### config.mk
export PLATFORM = asap7
export DESIGN_NAME = bt_seq_alu
export DESIGN_NICKNAME = d
export VERILOG_FILES = /design/src/rtl/bt_seq_alu.sv
export SDC_FILE = /design/constraint.sdc
export NUM_CORES = 1
export LEC_CHECK = 0
export BUFFER_PORTS_ARGS = -buffer_cell BUFx2_ASAP7_75t_R
export CAP_MARGIN = 40
export CORE_MARGIN = 3
export CORE_UTILIZATION = 31
export CORNER = WC
export CTS_CLUSTER_DIAMETER = 30
export DETAILED_ROUTE_END_ITERATION = 8
export SKIP_CTS_REPAIR_TIMING = 1
export SLEW_MARGIN = 20
export SYNTH_ARGS = -nofsm -noshare
export SYNTH_HDL_FRONTEND = slang
export SYNTH_SLANG_ARGS = --single-unit
### constraint.sdc
# times in ps, capacitances in fF
create_clock -name clk -period 2610 [get_ports clk]
set_input_delay 261 -clock clk [delete_from_list [all_inputs] [get_ports clk]]
set_output_delay 261 -clock clk [all_outputs]
set_load 3 [all_outputs]
### src/rtl/bt_seq_alu.sv
// bt_seq_alu: sequential balanced-ternary ALU (add, sub, mul, neg).
// Trit codes: 2'b01 = -1, 2'b11 = 0, 2'b10 = +1, 2'b00 is invalid and is
// treated as 0. Add/sub/neg take one RUN cycle. Multiply takes TRITS RUN
// cycles and consumes one multiplier trit per cycle.
// Optional feature macro: BT_INVALID_CHECK_EN adds the err output, which
// flags 2'b00 trits seen in the operands of the current transaction.
module bt_seq_alu #(
    parameter int TRITS = 4
) (
    input  logic                 clk,
    input  logic                 rst,
    input  logic                 in_valid,
    output logic                 in_ready,
    input  logic [1:0]           op,
    input  logic [2*TRITS-1:0]   a,
    input  logic [2*TRITS-1:0]   b,
    output logic                 out_valid,
    input  logic                 out_ready,
    output logic [4*TRITS-1:0]   result
`ifdef BT_INVALID_CHECK_EN
    ,
    output logic                 err
`endif
);

    localparam int W      = 2 * TRITS;   // operand width in bits
    localparam int RW     = 4 * TRITS;   // result width in bits
    localparam int RT     = 2 * TRITS;   // result width in trits
    localparam int STEP_W = (TRITS > 1) ? $clog2(TRITS) : 1;

    localparam logic [RW-1:0]     ZERO      = {RT{2'b11}};
    localparam logic [STEP_W-1:0] LAST_STEP = STEP_W'(TRITS - 1);

    localparam logic [1:0] OP_ADD = 2'b00;
    localparam logic [1:0] OP_SUB = 2'b01;
    localparam logic [1:0] OP_MUL = 2'b10;
    localparam logic [1:0] OP_NEG = 2'b11;

    typedef enum logic [1:0] {
        IDLE = 2'd0,
        RUN  = 2'd1,
        DONE = 2'd2
    } state_t;

    state_t              state_reg;
    logic [W-1:0]        a_reg;
    logic [W-1:0]        b_reg;
    logic [1:0]          op_reg;
    logic [RW-1:0]       acc_reg;
    logic [RW-1:0]       result_reg;
    logic [STEP_W-1:0]   step_reg;
    logic                out_valid_reg;

    logic [W-1:0]        a_neg;
    logic [W-1:0]        b_neg;
    logic [1:0]          b_trit;
    logic [W-1:0]        pp;
    logic [RW-1:0]       add_x;
    logic [RW-1:0]       add_y;
    logic [RW-1:0]       add_sum;

    // Decode a trit code to its value; 00 and 11 both read as zero.
    function automatic logic signed [3:0] trit_val(input logic [1:0] c);
        case (c)
            2'b01:   trit_val = -4'sd1;
            2'b10:   trit_val = 4'sd1;
            default: trit_val = 4'sd0;
        endcase
    endfunction

    // Encode a digit in -1..+1 back to its canonical code.
    function automatic logic [1:0] trit_enc(input logic signed [3:0] v);
        case (v)
            -4'sd1:  trit_enc = 2'b01;
            4'sd1:   trit_enc = 2'b10;
            default: trit_enc = 2'b11;
        endcase
    endfunction

    // Ripple balanced-ternary add over the full result width. The final
    // carry is dropped: every caller keeps the true sum inside RT trits.
    function automatic logic [RW-1:0] bt_add(input logic [RW-1:0] x,
                                             input logic [RW-1:0] y);
        logic signed [3:0] carry;
        logic signed [3:0] s;
        logic [RW-1:0]     sum;
        carry = 4'sd0;
        sum   = ZERO;
        for (int i = 0; i < RT; i++) begin
            s = trit_val(x[2*i +: 2]) + trit_val(y[2*i +: 2]) + carry;
            if (s > 4'sd1) begin
                s     = s - 4'sd3;
                carry = 4'sd1;
            end else if (s < -4'sd1) begin
                s     = s + 4'sd3;
                carry = -4'sd1;
            end else begin
                carry = 4'sd0;
            end
            sum[2*i +: 2] = trit_enc(s);
        end
        return sum;
    endfunction

    // Negation swaps 01 and 10 in each trit, i.e. reverses each bit pair.
    for (genvar gi = 0; gi < TRITS; gi++) begin : gen_neg
        assign a_neg[2*gi +: 2] = {a_reg[2*gi], a_reg[2*gi+1]};
        assign b_neg[2*gi +: 2] = {b_reg[2*gi], b_reg[2*gi+1]};
    end

    // Select the adder operands for the registered op and the current step.
    always_comb begin
        b_trit = b_reg[{step_reg, 1'b0} +: 2];
        case (b_trit)
            2'b10:   pp = a_reg;
            2'b01:   pp = a_neg;
            default: pp = '0;
        endcase
        add_x = ZERO;
        add_y = ZERO;
        case (op_reg)
            OP_ADD: begin
                add_x = {{W{1'b0}}, a_reg};
                add_y = {{W{1'b0}}, b_reg};
            end
            OP_SUB: begin
                add_x = {{W{1'b0}}, a_reg};
                add_y = {{W{1'b0}}, b_neg};
            end
            OP_MUL: begin
                // Zero bits shifted in are 00 codes, which read as zero.
                add_x = acc_reg;
                add_y = {{W{1'b0}}, pp} << {step_reg, 1'b0};
            end
            default: begin
                add_x = ZERO;
                add_y = {{W{1'b0}}, a_neg};
            end
        endcase
        add_sum = bt_add(add_x, add_y);
    end

`ifdef BT_INVALID_CHECK_EN
    logic [TRITS-1:0] a_bad;
    logic [TRITS-1:0] b_bad;
    logic             operand_bad;
    logic             err_reg;

    for (genvar gi = 0; gi < TRITS; gi++) begin : gen_chk
        assign a_bad[gi] = (a[2*gi +: 2] == 2'b00);
        assign b_bad[gi] = (b[2*gi +: 2] == 2'b00);
    end

    assign operand_bad = (|a_bad) || ((op != OP_NEG) && (|b_bad));

    // Capture the operand check on each accept; held until the next one.
    always_ff @(posedge clk) begin
        if (rst) begin
            err_reg <= 1'b0;
        end else if (state_reg == IDLE && in_valid) begin
            err_reg <= operand_bad;
        end
    end

    assign err = err_reg;
`endif

    // Control FSM with operand capture, multiply accumulation and result hold.
    always_ff @(posedge clk) begin
        if (rst) begin
            state_reg     <= IDLE;
            a_reg         <= '0;
            b_reg         <= '0;
            op_reg        <= OP_ADD;
            acc_reg       <= ZERO;
            result_reg    <= ZERO;
            step_reg      <= '0;
            out_valid_reg <= 1'b0;
        end else begin
            case (state_reg)
                IDLE: begin
                    if (in_valid) begin
                        a_reg     <= a;
                        b_reg     <= b;
                        op_reg    <= op;
                        acc_reg   <= ZERO;
                        step_reg  <= '0;
                        state_reg <= RUN;
                    end
                end
                RUN: begin
                    if (op_reg == OP_MUL) begin
                        acc_reg <= add_sum;
                        if (step_reg == LAST_STEP) begin
                            result_reg    <= add_sum;
                            out_valid_reg <= 1'b1;
                            step_reg      <= '0;
                            state_reg     <= DONE;
                        end else begin
                            step_reg <= step_reg + 1'b1;
                        end
                    end else begin
                        result_reg    <= add_sum;
                        out_valid_reg <= 1'b1;
                        state_reg     <= DONE;
                    end
                end
                DONE: begin
                    if (out_ready) begin
                        out_valid_reg <= 1'b0;
                        state_reg     <= IDLE;
                    end
                end
                default: begin
                    state_reg <= IDLE;
                end
            endcase
        end
    end

    assign in_ready  = (state_reg == IDLE) && !rst;
    assign out_valid = out_valid_reg;
    assign result    = result_reg;

endmodule

# Word level (Yosys, flattened, before mapping)
# Index checks and enable logic that the tools add are counted.
[totals] register_bits=55 in_bits=22 output_inout_bits=18 wordCells=205
[op_classes] add_sub_neg=32 magnitude_cmp=16 n_eq_ne=60 n_shift=2 mux=75 reduce_logical=12
[op_table] cell="case mux 4 bit (2 select lines)" count=16
[op_table] cell="two-way mux 4 bit" count=30
[op_table] cell="two-way mux 16 bit" count=4
[op_table] cell="case mux 16 bit (2 select lines)" count=2
[op_table] cell="adder 4 bit" count=15
[op_table] cell="case mux 16 bit (3 select lines)" count=1
[op_table] cell="== test 2 bit (second input constant)" count=20
[op_table] cell="== test 2 x 1 -> 1 bit (second input constant)" count=19
[op_table] cell="case mux 2 bit (2 select lines)" count=9
[op_table] cell="adder 4 x 3 -> 4 bit (second input constant)" count=8
[op_table] cell="== test 4 x 1 -> 1 bit (second input constant)" count=8
[op_table] cell="== test 4 bit (second input constant)" count=8
[op_table] cell="greater-than comparator 4 x 2 -> 1 bit (second input constant)" count=8
[op_table] cell="< comparator 4 x 1 -> 1 bit (second input constant)" count=8
[op_table] cell="subtractor 4 x 3 -> 4 bit (second input constant)" count=8
[op_table] cell="case mux 8 bit (2 select lines)" count=1
[op_table] cell="<< shifter 8 x 3 -> 16 bit" count=1
[op_table] cell="two-way mux 2 bit" count=7
[op_table] cell="AND reduction 3 bit" count=3
[op_table] cell="indexed part select 8 x 4 -> 2 bit" count=1
[op_table] cell="inequality test 2 bit (second input constant)" count=3
[op_table] cell="case mux 2 bit (3 select lines)" count=1
[op_table] cell="zero test 2 bit" count=2
[op_table] cell="AND reduction 2 bit" count=2
[op_table] cell="9 further kinds" count=12

# Longest topological paths before layout
# Gate-level depths: netlist of the first run.
[logic_depth] depth_word=43 mapped_depth=53 ltp_nobuf=46

# Least setup slack after synthesis of the first run
# OpenSTA, ideal clock, no wires.
[synth_timing] path_type="register to register" start="register step_reg[1]" end="register result_reg[15], in the netlist result[15]" setup_ps=29.9 arrival_ps=2406.4 required_time_ps=2580.1 slack_ps=173.7 stages_incl_launch_ff=52 period_less_slack_ps=2436.3 cell_sequence="DFFHQNx1 BUFx6f NAND2x1 OA211x2 AO21x2 AND2x4 BUFx6f AO22x1 AND2x2 OA33x2 OR3x1 BUFx2 INVx1 OA21x2 FAx1 AO21x1 OA21x2 OA21x2 (+16 left out) INVx1 AO22x1 AOI221x1 FAx1 BUFx2 OR3x1 OA211x2 AO21x1 FAx1 OR3x1 AO33x2 INVx1 OA21x2 NOR2x1 AO221x1 AND2x2 AO22x1 NAND2x1"
[synth_via] elab_chain_len=43 elab_cells_between_ends=87
[synth_rtl] item="start: declaration" line_no="51" rtl="logic [STEP_W-1:0] step_reg;"
[synth_rtl] item="start signal: assignment" line_no="200" rtl="step_reg <= step_reg + 1'b1;"
[synth_rtl] item="indexed part select 8 x 4 -> 2 bit" line_no="113" rtl="b_trit = b_reg[{step_reg, 1'b0} +: 2];"
[synth_rtl] item="== test 2 x 1 -> 1 bit or == test 2 bit (tied branches)" line_no="114" rtl="case (b_trit)"
[synth_rtl] item="case mux 8 bit (2 select lines)" line_no="114"
[synth_rtl] item="<< shifter 8 x 3 -> 16 bit" line_no="133" rtl="add_y = {{W{1'b0}}, pp} << {step_reg, 1'b0};"
[synth_rtl] item="case mux 16 bit (3 select lines)" line_no="121" rtl="case (op_reg)"
[synth_rtl] item="== test 2 bit or == test 2 x 1 -> 1 bit (tied branches)" line_no="64" rtl="case (c)"
[synth_rtl] item="case mux 4 bit (2 select lines)" line_no="64"
[synth_rtl] item="adder 4 bit" line_no="90" rtl="s = trit_val(x[2*i +: 2]) + trit_val(y[2*i +: 2]) + carry;"
[synth_rtl] item="(+27 left out)"
[synth_rtl] item="adder 4 bit" line_no="90"
[synth_rtl] item="adder 4 x 3 -> 4 bit or < comparator 4 x 1 -> 1 bit (tied branches)" line_no="95, 94"
[synth_rtl] item="two-way mux 4 bit" line_no="94" rtl="end else if (s < -4'sd1) begin"
[synth_rtl] item="two-way mux 4 bit" line_no="91" rtl="if (s > 4'sd1) begin"
[synth_rtl] item="== test 4 x 1 -> 1 bit or == test 4 bit (tied branches)" line_no="73" rtl="case (v)"
[synth_rtl] item="case mux 2 bit (2 select lines)" line_no="73"
[synth_rtl] item="two-way mux 16 bit" line_no="194" rtl="if (step_reg == LAST_STEP) begin"
[synth_rtl] item="two-way mux 16 bit" line_no="192" rtl="if (op_reg == OP_MUL) begin"
[synth_rtl] item="end signal: assignment" line_no="195" rtl="result_reg <= add_sum;"
[synth_rtl] item="end signal: assignment" line_no="203" rtl="result_reg <= add_sum;"
[synth_rtl] item="end: declaration" line_no="50" rtl="logic [RW-1:0] result_reg;"
# Several ways; a longest one is shown, not always the timed one. The select of a mux whose other input is x is not followed.
# A chain may end at the register's enable or synchronous reset.

# Final worst setup path of the first run
[layout_timing] start="register step_reg[1]" end="register result_reg[14], in the netlist result[14]"
# Same word-level chain as after synthesis.

==> load_flow_metrics.sql, run 1 <==
INSERT INTO impl_metrics (metric_group, metric, value, unit) VALUES
('setup_path', 'reg2regPathDepth', '46', ''),
('sta', 'postLayoutSetupSlackWorst', '126', 'ps'),
('yosys', 'synth_area_leaders', 'DFFHQNx1_ASAP7_75t_R, NAND2x1_ASAP7_75t_R, AO21x1_ASAP7_75t_R', ''),
('yosys', 'post_synth_xor_area_fraction', '6.52', '%'),
('yosys', 'share_of_synthesized_cell_area_in_full_adder_half_adder_and_majority_cells', '2.47', '%'),
('global_routing', 'wire_length_of_the_first_global_routing_pass', '2550', 'µm'),
('setup_path', 'worstSetupStartpointType', 'register', ''),
('setup_path', 'path_type_of_the_worst_setup_path', 'register to register', ''),
('routing', 'detail_route.wirelength.m2', '703', 'µm'),
('setup_path', 'critical_path.n_buffers_inverters', '10', ''),
('yosys', 'syn_nets', '693', ''),
('setup_path', 'worst_setup_end_kind', 'register', ''),
('clock_network', 'clk_transition_reported_paths', '50', 'ps'),
('final_layout', 'insertedDiodeCount', '0', ''),
('floorplan', 'die_w', '21.5', 'µm'),
('flow_run', 'drv_cap', '0', ''),
('sta', 'finalSetupTns', '0', 'ps'),
('setup_path', 'critical_path_depth_in_cells', '46', ''),
('global_routing', 'grtUsageTotal', '4.19', '%'),
('global_routing', 'via_count_of_the_first_global_routing_pass', '4935', ''),
('setup_path', 'worst-path-max-fanout', '16', ''),
('final_layout', 'filler_cell_count', '1190', ''),
('power', 'vdd.ir_drop.worst', '0.516', 'mV'),
('min_path', 'hold_path_class', 'register to register', ''),
('setup_path', 'worst_ep_required_time', '2676', 'ps'),
('clock_network', 'clkSinkCount', '55', ''),
('clock_network', 'cts_tree', 'done', ''),
('yosys', 'ffs_latches_synth', '55', ''),
('yosys', 'yosysSeqAreaShare', '21.5', '%'),
('yosys', 'largest_family_of_logic_cells_by_synthesized_area', 'compound AO/OA/AOI/OAI gates', ''),
('sta', 'grt_setup_unrepaired', 'false', ''),
('yosys', 'yosysTopAreaCellShare', '21.5', '%'),
('setup_path', 'path_delay_family', 'compound AO/OA/AOI/OAI gates', ''),
('final_layout', 'final_core_utilization', '33.8', '%'),
('yosys', 'synth-compound-area-share', '29.8', '%'),
('setup_path', 'worst_setup_path_endpoint', 'result[14]', ''),
('setup_path', 'reg2reg_to', 'result[14]', ''),
('clock_network', 'cts-root-buf', 'BUFx4_ASAP7_75t_R', ''),
('setup_path', 'crit_slowest_cell', 'DFFHQNx1_ASAP7_75t_R', ''),
('power', 'cellLeakagePower', '945', 'nW'),
('yosys', 'postSynth.topFlopCell', 'DFFHQNx1_ASAP7_75t_R', ''),
('sta', 'setup_violations', '0', ''),
('yosys', 'commonest_cells_in_the_synthesized_netlist', 'INVx1_ASAP7_75t_R, NAND2x1_ASAP7_75t_R, AO21x1_ASAP7_75t_R, DFFHQNx1_ASAP7_75t_R, BUFx2_ASAP7_75t_R', ''),
('power', 'power_density', '1410', 'mW/mm²'),
('global_routing', 'grt_start_max_net_pins', '35', ''),
('place', 'place_hpwl', '1250', 'µm'),
('routing', 'm4WireLength', '103', 'µm'),
('yosys', 'synth.largest_area_cell', 'DFFHQNx1_ASAP7_75t_R', ''),
('setup_path', 'crit-reg2reg-launch', 'step_reg[1]', ''),
('floorplan', 'placeableCoreArea', '234', 'µm²'),
('routing', 'detailroute.wirelength.m3', '779', 'µm'),
('run_status', 'run_status', 'completed', ''),
('sta', 'final_cycle_share', '95.2', '%'),
('yosys', 'ys_types', '42', ''),
('yosys', 'async_s_r_ff_share_synth', '0', '%'),
('sta', 'finalClockSkew', '7.35', 'ps'),
('sta', 'maxSlewViolCount', '0', ''),
('clock_network', 'clk_path_buf_depth', '2', ''),
('routing', 'routedWlPerCell', '2.11', 'µm'),
('floorplan', 'rows', '56', ''),
('yosys', 'post-synth-top-count-cell', 'INVx1_ASAP7_75t_R', ''),
('setup_path', 'crit_path_start', 'step_reg[1]', ''),
('floorplan', 'initial_utilization', '31.9', '%'),
('place', 'numPortBuffers', '39', ''),
('setup_path', 'critical_path.max_stage_delay', '138', 'ps'),
('place', 'gpl.final_weighted_congestion', '0.553', ''),
('routing', 'vias', '5678', ''),
('final_layout', 'multi_input_area', '50.3', 'µm²'),
('routing', 'dr.pass1.iters', '4', ''),
('floorplan', 'die_area', '462', 'µm²'),
('sta', 'worst-slew-pin-transition', '227', 'ps');
## how the worst min path moves through the flow
stage | from | cells after the start | slack [ps] | endpoint
after global routing | result[11] | 2 | 106 | result[11]
final | result[11] | 2 | 102 | result[11]
after global placement | result[11] | 2 | 102 | result[11]
after detailed placement | result[11] | 2 | 104 | result[11]
after floorplan | result[11] | 2 | 98 | result[11]
after CTS | result[11] | 2 | 104 | result[11]
## cell families (layout without fill, tap and decap cells)
group	count (synthesis)	in the layout
AOI/OAI and AO/OA	193	193
xor gates and xnor gates	30	30
adders and majority gates	9	9
buffers and inverters	138	145
DFF	55	55
and+or+nand+nor	237	237
## report_power, final
group | switching [mW] | internal, mW
clock | 0.00705 | 0.00613
sequential | 0.00153 | 0.0223
combinational | 0.0372 | 0.0358
total | 0.0457 | 0.0643
## cell usage in the layout (no fill, tap or decap), types with 27 or more instances in the layout
master	count
AND2x2_ASAP7_75t_R	35
AND3x1_ASAP7_75t_R	40
AO21x1_ASAP7_75t_R	64
BUFx2_ASAP7_75t_R	56
DFFHQNx1_ASAP7_75t_R	55
INVx1_ASAP7_75t_R	76
NAND2x1_ASAP7_75t_R	66
NOR2x1_ASAP7_75t_R	27
OA211x2_ASAP7_75t_R	35
OR3x1_ASAP7_75t_R	37
## tightest hold or removal path: cells and delay by family (launching register included)
kind	cells	cell delay [ps]
AOI/OAI and AO/OA	1	35
and+or+nand+nor	1	11
DFF	1	84
## area by class of cell
type,instances,area share (%)
tap,112,4.14
sequential,55,20.3
clock inverter,2,0.499
timing repair buffer,59,5.58
multi-input combinational,469,63.8
inverter,78,4.38
clock buffer,6,1.20
## through the flow
step / cells / power [mW] / hold WS, ps / cell area [µm²]
finish: 781 / 0.111 / 102 / 78.8
global route: 781 / 0.116 / 106 / 78.8
CTS: 777 / 0.110 / 104 / 78.5
detailed placement: 769 / 0.0974 / 104 / 77.1
global placement: 767 / 0.0967 / 102 / 77.0
floorplan: 662 / 0.0904 / 97.5 / 74.5
## routing by layer
metal  up-vias  part of all wire [%]  GRT usage, %
M2        3124                    43          9.66
M1        2277                     -             -
M5           2                   3.9          1.39
M7           -                     0             0
M3         229                    47          8.10
M6           0                     0             0
M4          46                   6.2          1.20
(Power assumes the default switching activity.)
==> inputs of run 2 (changes only) <==
--- a/config.mk
+++ b/config.mk
@@ -7,6 +7,7 @@
 export LEC_CHECK = 0
 export BUFFER_PORTS_ARGS = -buffer_cell BUFx2_ASAP7_75t_R
 export CAP_MARGIN = 40
+export CORE_ASPECT_RATIO = 1.5
 export CORE_MARGIN = 3
 export CORE_UTILIZATION = 31
 export CORNER = WC
==> constraint.sdc (replaced) <==
# times in ps, capacitances in fF
create_clock -name clk -period 2610 [get_ports clk]
set_input_delay 522 -clock clk [delete_from_list [all_inputs] [get_ports clk]]
set_output_delay 522 -clock clk [all_outputs]
set_load 3 [all_outputs]
==> run 2 against run 1 <==
Clock skew is 0.21 ps higher. Worst hold slack worse by 0.69 ps. Largest power group unchanged. Non-clock buffer count is 4 higher. Final cell count is 3.8% higher. Via count is 0.14% lower. Sequential share of layout area is 0.31 points lower. First-iteration DRC count is 23% lower. Utilization is 0.39 points higher. Die area is 0.83% higher. Critical path depth is 1 lower. Worst setup slack better by 26 ps. Final area is 1.6% higher.
==> load_flow_metrics.sql, run 2 (same netlist as run 1, synthesis figures left out) <==
INSERT INTO impl_metrics (metric_group, metric, value, unit) VALUES
('flow_run', 'drv_cap', '0', ''),
('min_path', 'hold_end', 'result[12]', ''),
('floorplan', 'num_io_pins', '40', ''),
('global_routing', 'via_count_of_the_first_global_routing_pass', '5187', ''),
('setup_path', 'worst_ep_arrival_time', '2525', 'ps'),
('sta', 'timing.fmax', '407', 'MHz'),
('routing', 'vias', '5670', ''),
('final_layout', 'layout_commonest_cell', 'INVx1_ASAP7_75t_R', ''),
('clock_network', 'cts-root-buf', 'BUFx4_ASAP7_75t_R', ''),
('setup_path', 'worst-path-max-fanout', '16', ''),
('min_path', 'holdCritStartpoint', 'result[12]', ''),
('setup_path', 'worst_setup_end_kind', 'register', ''),
('final_layout', 'area_growth', '7.46', '%'),
('power', 'seq_power_share', '21.0', '%'),
('routing', 'drt_iter0_markers', '160', ''),
('setup_path', 'worstSetupStartpointType', 'register', ''),
('setup_path', 'reg2regPathDepth', '45', ''),
('global_routing', 'wire_length_of_the_first_global_routing_pass', '2620', 'µm'),
('setup_path', 'path_type_of_the_worst_setup_path', 'register to register', ''),
('final_layout', 'final_core_utilization', '34.2', '%'),
('floorplan', 'initial_utilization', '31.8', '%'),
('floorplan', 'die_height', '25.0', 'µm'),
('floorplan', 'rows', '69', ''),
('routing', 'dr.pass1.iters', '4', ''),
('routing', 'totalWireLength', '1700', 'µm'),
('clock_network', 'clkSinkCount', '55', ''),
('final_layout', 'leading_cell_types_in_the_layout_fill_and_taps_excluded', 'INVx1_ASAP7_75t_R, NAND2x1_ASAP7_75t_R, AO21x1_ASAP7_75t_R', ''),
('power', 'power_density', '1430', 'mW/mm²'),
('min_path', 'worst_hold_path.num_cells', '2', ''),
('floorplan', 'placeableCoreArea', '234', 'µm²'),
('run_status', 'run_status', 'completed', ''),
('setup_path', 'reg2reg_to', 'result[14]', ''),
('setup_path', 'critical_path.max_stage_delay', '162', 'ps'),
('setup_path', 'crit_slowest_cell', 'FAx1_ASAP7_75t_R', ''),
('sta', 'final_cycle_share', '94.2', '%'),
('floorplan', 'die_w', '18.7', 'µm'),
('sta', 'finalSetupTns', '0', 'ps'),
('clock_network', 'clk_path_buf_depth', '2', ''),
('clock_network', 'htree_levels', '2', ''),
('power', 'vdd.ir_drop.worst', '0.394', 'mV'),
('min_path', 'hold_path_class', 'register to register', ''),
('clock_network', 'insertion_delay', '91', 'ps'),
('routing', 'drt_drc_violations_left', '0', ''),
('final_layout', 'insertedDiodeCount', '0', ''),
('sta', 'setup_violations', '0', ''),
('setup_path', 'crit_top_cell', 'INVx1_ASAP7_75t_R', ''),
('clock_network', 'cts_tree', 'done', ''),
('place', 'gpl.final_weighted_congestion', '0.579', ''),
('sta', 'number_of_hold_violations_in_the_final_report', '0', ''),
('sta', 'grt_setup_unrepaired', 'false', ''),
('power', 'comb_power_share', '64.4', '%'),
('clock_network', 'clk_transition_reported_paths', '50', 'ps'),
('sta', 'min_period', '2458', 'ps'),
('clock_network', 'cts_buffers', '5', ''),
('power', 'cellLeakagePower', '958', 'nW'),
('setup_path', 'reg2reg_slack', '152', 'ps'),
('setup_path', 'worst_ep_required_time', '2677', 'ps'),
('final_layout', 'finalNetCount', '703', ''),
('sta', 'maxSlewViolCount', '0', ''),
('routing', 'count_of_nets_left_with_antenna_violations_after_detail_routing', '0', ''),
('global_routing', 'grt_start_max_net_pins', '39', ''),
('final_layout', 'filler_cell_count', '1159', ''),
('sta', 'max_slew_margin', '33.5', '%'),
('power', 'p_clk_share', '14.5', '%'),
('sta', 'finalClockSkew', '7.56', 'ps'),
('power', 'power.switching_fraction', '39.8', '%'),
('routing', 'routedWlPerCell', '2.10', 'µm'),
('routing', 'vias_per_cell', '6.99', ''),
('global_routing', 'globalRoute.totalOverflow', '0', ''),
('setup_path', 'crit-reg2reg-launch', 'step_reg[1]', ''),
('final_layout', 'drive_gt1_share', '34.2', '%'),
('power', 'power.switching', '45.7', 'µW'),
('place', 'numPortBuffers', '39', ''),
('place', 'place_hpwl', '1310', 'µm'),
('sta', 'worst-slew-pin-transition', '213', 'ps'),
('global_routing', 'grtUsageTotal', '4.35', '%'),
('floorplan', 'die_area', '466', 'µm²'),
('power', 'cell_internal_pwr', '68.1', 'µW');
[run 2: worst max-delay path, delay by kind of cell (launching register included)]
kind / cells / cell delay [ps]
and+or+nand+nor: 10 / 417
buffers and inverters: 9 / 348
DFF: 1 / 137
adders and majority gates: 5 / 609
AOI/OAI and AO/OA: 21 / 917
[run 2: how the worst max path moves through the flow]
stage,slack (ps),end,cells past startpoint,from
after floorplan,174,result[15],51,step_reg[1]
after CTS,82,result[15],45,step_reg[1]
after detailed placement,90,result[15],45,step_reg[1]
after global placement,90,result[15],43,step_reg[1]
final,152,result[14],45,step_reg[1]
after global routing,44,result[14],45,step_reg[1]
[run 2: power groups by stage]
stage                     Clock (mW)  Sequential [mW]  Combinational, mW
after floorplan                    0           0.0246             0.0658
after global placement             0           0.0250             0.0717
after detailed placement           0           0.0250             0.0726
after CTS                     0.0171           0.0241             0.0728
after global routing          0.0177           0.0243             0.0778
final                         0.0167           0.0241             0.0740
[run 2: layout make-up]
| type | instances | area, µm² | area share (%) |
|---|---|---|---|
| timing repair buffer | 63 | 4.62 | 5.77 |
| clock buffer | 8 | 1.59 | 1.98 |
| inverter | 78 | 3.46 | 4.32 |
| multi-input combinational | 469 | 50.3 | 62.9 |
| tap | 138 | 4.02 | 5.03 |
| sequential | 55 | 16.0 | 20.0 |
[run 2: per-stage QoR]
step	cell area (µm²)	cells	hold WS [ps]	worst slack, ps	power [mW]
5_1_grt	80.1	811	106	43.9	0.120
4_1_cts	79.7	806	103	82.0	0.114
3_3_place_gp	78.0	796	101	89.8	0.0967
3_5_place_dp	78.1	798	103	90.3	0.0976
6_report	80.1	811	101	152	0.115
2_1_floorplan	74.5	662	97.5	174	0.0904
[run 2: metal layers]
metal | share of wire, % | global-route usage, % | wire (µm) | vias up
M7 | 0 | 0 | 0 | -
M6 | 0 | 0 | 0 | 0
M5 | 1.0 | 0.745 | 17 | 0
M4 | 10 | 1.73 | 170 | 17
M3 | 51 | 9.34 | 869 | 251
M2 | 38 | 9.10 | 646 | 3115
M1 | - | - | - | 2287
==> inputs of run 3 (changes only) <==
==> constraint.sdc (replaced) <==
# times in ps, capacitances in fF
create_clock -name clk -period 2380 [get_ports clk]
set_input_delay 476 -clock clk [delete_from_list [all_inputs] [get_ports clk]]
set_output_delay 476 -clock clk [all_outputs]
set_load 3 [all_outputs]
==> run 3 against run 2 <==
Clock power fell by 11%. Sequential share of layout area fell by 0.32 points. Fmax rose by 7.5%. Largest power group unchanged. Die area did not move. Flip-flop and latch count did not move. Global-route usage barely moved. Clock skew fell by 0.32 ps. Final area rose by 1.7%. First-iteration DRC count fell by 15%. Critical path depth rose by 2. Register-to-register slack got worse by 60 ps. Via count rose by 1.6%.
==> load_flow_metrics.sql, run 3 (same netlist as run 1, synthesis figures left out) <==
INSERT INTO impl_metrics (metric_group, metric, value, unit) VALUES
('sta', 'finalClockSkew', '7.24', 'ps'),
('power', 'comb_power_share', '66.7', '%'),
('sta', 'final_cycle_share', '96.1', '%'),
('setup_path', 'worst_ep_required_time', '2448', 'ps'),
('sta', 'min_period', '2287', 'ps'),
('final_layout', 'finalNetCount', '721', ''),
('setup_path', 'reg2regPathDepth', '47', ''),
('global_routing', 'wire_length_of_the_first_global_routing_pass', '2610', 'µm'),
('floorplan', 'num_io_pins', '40', ''),
('floorplan', 'die_height', '25.0', 'µm'),
('setup_path', 'worstSetupStartpointType', 'register', ''),
('setup_path', 'crit-reg2reg-launch', 'step_reg[1]', ''),
('power', 'power_density', '1520', 'mW/mm²'),
('sta', 'setup_violations', '0', ''),
('power', 'cell_internal_pwr', '71.7', 'µW'),
('floorplan', 'die_area', '466', 'µm²'),
('clock_network', 'clk_transition_reported_paths', '52', 'ps'),
('setup_path', 'critical_path.max_stage_delay', '113', 'ps'),
('sta', 'max_slew_margin', '30.8', '%'),
('floorplan', 'rows', '69', ''),
('routing', 'vias_per_cell', '6.95', ''),
('power', 'vdd.ir_drop.worst', '0.393', 'mV'),
('setup_path', 'reg2reg_slack', '93', 'ps'),
('routing', 'totalWireLength', '1680', 'µm'),
('setup_path', 'crit_slowest_cell', 'DFFHQNx2_ASAP7_75t_R', ''),
('flow_run', 'drv_cap', '0', ''),
('place', 'gpl.final_weighted_congestion', '0.569', ''),
('global_routing', 'grtUsageTotal', '4.30', '%'),
('floorplan', 'initial_utilization', '31.8', '%'),
('routing', 'routedWlPerCell', '2.02', 'µm'),
('final_layout', 'layout_commonest_cell', 'BUFx2_ASAP7_75t_R', ''),
('place', 'place_hpwl', '1300', 'µm'),
('final_layout', 'final_core_utilization', '34.7', '%'),
('place', 'numPortBuffers', '39', ''),
('routing', 'drt_iter0_markers', '136', ''),
('routing', 'drt_drc_violations_left', '0', ''),
('clock_network', 'cts_buffers', '5', ''),
('power', 'p_clk_share', '12.0', '%'),
('routing', 'count_of_nets_left_with_antenna_violations_after_detail_routing', '0', ''),
('clock_network', 'clk_path_buf_depth', '2', ''),
('clock_network', 'insertion_delay', '92', 'ps'),
('clock_network', 'cts-root-buf', 'BUFx4_ASAP7_75t_R', ''),
('routing', 'm4WireLength', '156', 'µm'),
('power', 'power.switching', '50.8', 'µW'),
('sta', 'worst-slew-pin-transition', '222', 'ps'),
('min_path', 'worst_hold_path.num_cells', '2', ''),
('clock_network', 'htree_levels', '2', ''),
('floorplan', 'die_w', '18.7', 'µm'),
('setup_path', 'worst_ep_arrival_time', '2355', 'ps'),
('sta', 'maxSlewViolCount', '0', ''),
('routing', 'vias', '5761', ''),
('final_layout', 'area_growth', '9.29', '%'),
('routing', 'dr.pass1.iters', '4', ''),
('global_routing', 'globalRoute.totalOverflow', '0', ''),
('routing', 'detail_route.wirelength.m2', '659', 'µm'),
('min_path', 'hold_end', 'result[12]', ''),
('routing', 'detailroute.wirelength.m3', '844', 'µm'),
('final_layout', 'leading_cell_types_in_the_layout_fill_and_taps_excluded', 'BUFx2_ASAP7_75t_R, INVx1_ASAP7_75t_R, NAND2x1_ASAP7_75t_R', ''),
('sta', 'finalSetupTns', '0', 'ps'),
('power', 'cellLeakagePower', '989', 'nW'),
('sta', 'postLayoutSetupSlackWorst', '92.6', 'ps'),
('setup_path', 'worst_setup_end_kind', 'register', ''),
('clock_network', 'clkSinkCount', '55', ''),
('setup_path', 'worst-path-max-fanout', '7', ''),
('power', 'seq_power_share', '21.3', '%'),
('min_path', 'holdCritStartpoint', 'result[12]', ''),
('floorplan', 'placeableCoreArea', '234', 'µm²'),
('routing', 'top_routing_layer_in_use', 'M5', ''),
('final_layout', 'drive_gt1_share', '36.8', '%'),
('power', 'power.switching_fraction', '41.2', '%'),
('sta', 'timing.fmax', '437', 'MHz'),
('min_path', 'hold_path_class', 'register to register', ''),
('sta', 'grt_setup_unrepaired', 'false', ''),
('clock_network', 'cts_tree', 'done', ''),
('setup_path', 'path_type_of_the_worst_setup_path', 'register to register', ''),
('run_status', 'run_status', 'completed', ''),
('global_routing', 'via_count_of_the_first_global_routing_pass', '5079', ''),
('global_routing', 'grt_start_max_net_pins', '38', ''),
('setup_path', 'reg2reg_to', 'result[14]', ''),
('sta', 'number_of_hold_violations_in_the_final_report', '0', ''),
('final_layout', 'insertedDiodeCount', '0', ''),
('setup_path', 'crit_top_cell', 'FAx1_ASAP7_75t_R', ''),
('place', 'preCtsSetupSlack', '-6.54', 'ps');
## run 3: cell types whose count changed in the layout (fill, tap and decap cells not counted)
cell and change:
BUFx2_ASAP7_75t_R +13, INVx1_ASAP7_75t_R -3, INVx2_ASAP7_75t_R +3, BUFx3_ASAP7_75t_R +2, INVx5_ASAP7_75t_R +2, AO22x1_ASAP7_75t_R -1, AO22x2_ASAP7_75t_R +1, BUFx10_ASAP7_75t_R +1
BUFx24_ASAP7_75t_R -1, BUFx6f_ASAP7_75t_R +1, DFFHQNx1_ASAP7_75t_R -1, DFFHQNx2_ASAP7_75t_R +1, NOR2x1_ASAP7_75t_R -1, NOR2x2_ASAP7_75t_R +1
## run 3: worst max-delay path, delay by kind of cell (launching register included)
kind | cells | cell delay [ps]
AOI/OAI and AO/OA | 19 | 855
and+or+nand+nor | 14 | 549
adders and majority gates | 5 | 441
buffers and inverters | 9 | 300
DFF | 1 | 113
## run 3: worst max-delay path by stage
stage	start	end	cells after the start	slack (ps)
6_report	step_reg[1]	result[14]	47	93
5_1_grt	step_reg[1]	result[14]	47	14
4_1_cts	step_reg[1]	result[14]	46	-18
3_5_place_dp	step_reg[1]	result[14]	46	-7
3_3_place_gp	step_reg[1]	result[14]	44	-10
2_1_floorplan	step_reg[1]	result[15]	51	-3
## run 3: routing by layer
metal | vias to the layer above | track usage, %
M6 | 0 | 0
M7 | - | 0
M5 | 0 | 0.616
M2 | 3210 | 9.28
M3 | 212 | 9.13
M1 | 2321 | -
M4 | 18 | 1.67
## run 3: power by group through the flow
| stage | logic [mW] | registers [mW] | clock network [mW] |
|---|---|---|---|
| final | 0.0824 | 0.0263 | 0.0148 |
| after global routing | 0.0868 | 0.0265 | 0.0157 |
| after CTS | 0.0809 | 0.0264 | 0.0151 |
| after detailed placement | 0.0808 | 0.0273 | 0 |
| after global placement | 0.0798 | 0.0273 | 0 |
| after floorplan | 0.0733 | 0.0269 | 0 |
## run 3: layout make-up
class | count | area (µm²)
fill | 1182 | 153
inverter | 78 | 3.50
sequential | 55 | 16.1
clock buffer | 6 | 0.948
multi-input combinational | 469 | 50.4
clock inverter | 2 | 0.204
tap | 138 | 4.02
timing repair buffer | 81 | 6.30
## run 3: metrics by stage
step                      power (mW)  instances  hold slack (ps)  area [µm²]
final                          0.124        829              101        81.4
after global routing           0.129        829              108        81.4
after CTS                      0.122        815              103        80.1
after detailed placement       0.108        807              103        78.9
after global placement         0.107        805              101        78.8
after floorplan                0.100        662             97.5        74.8
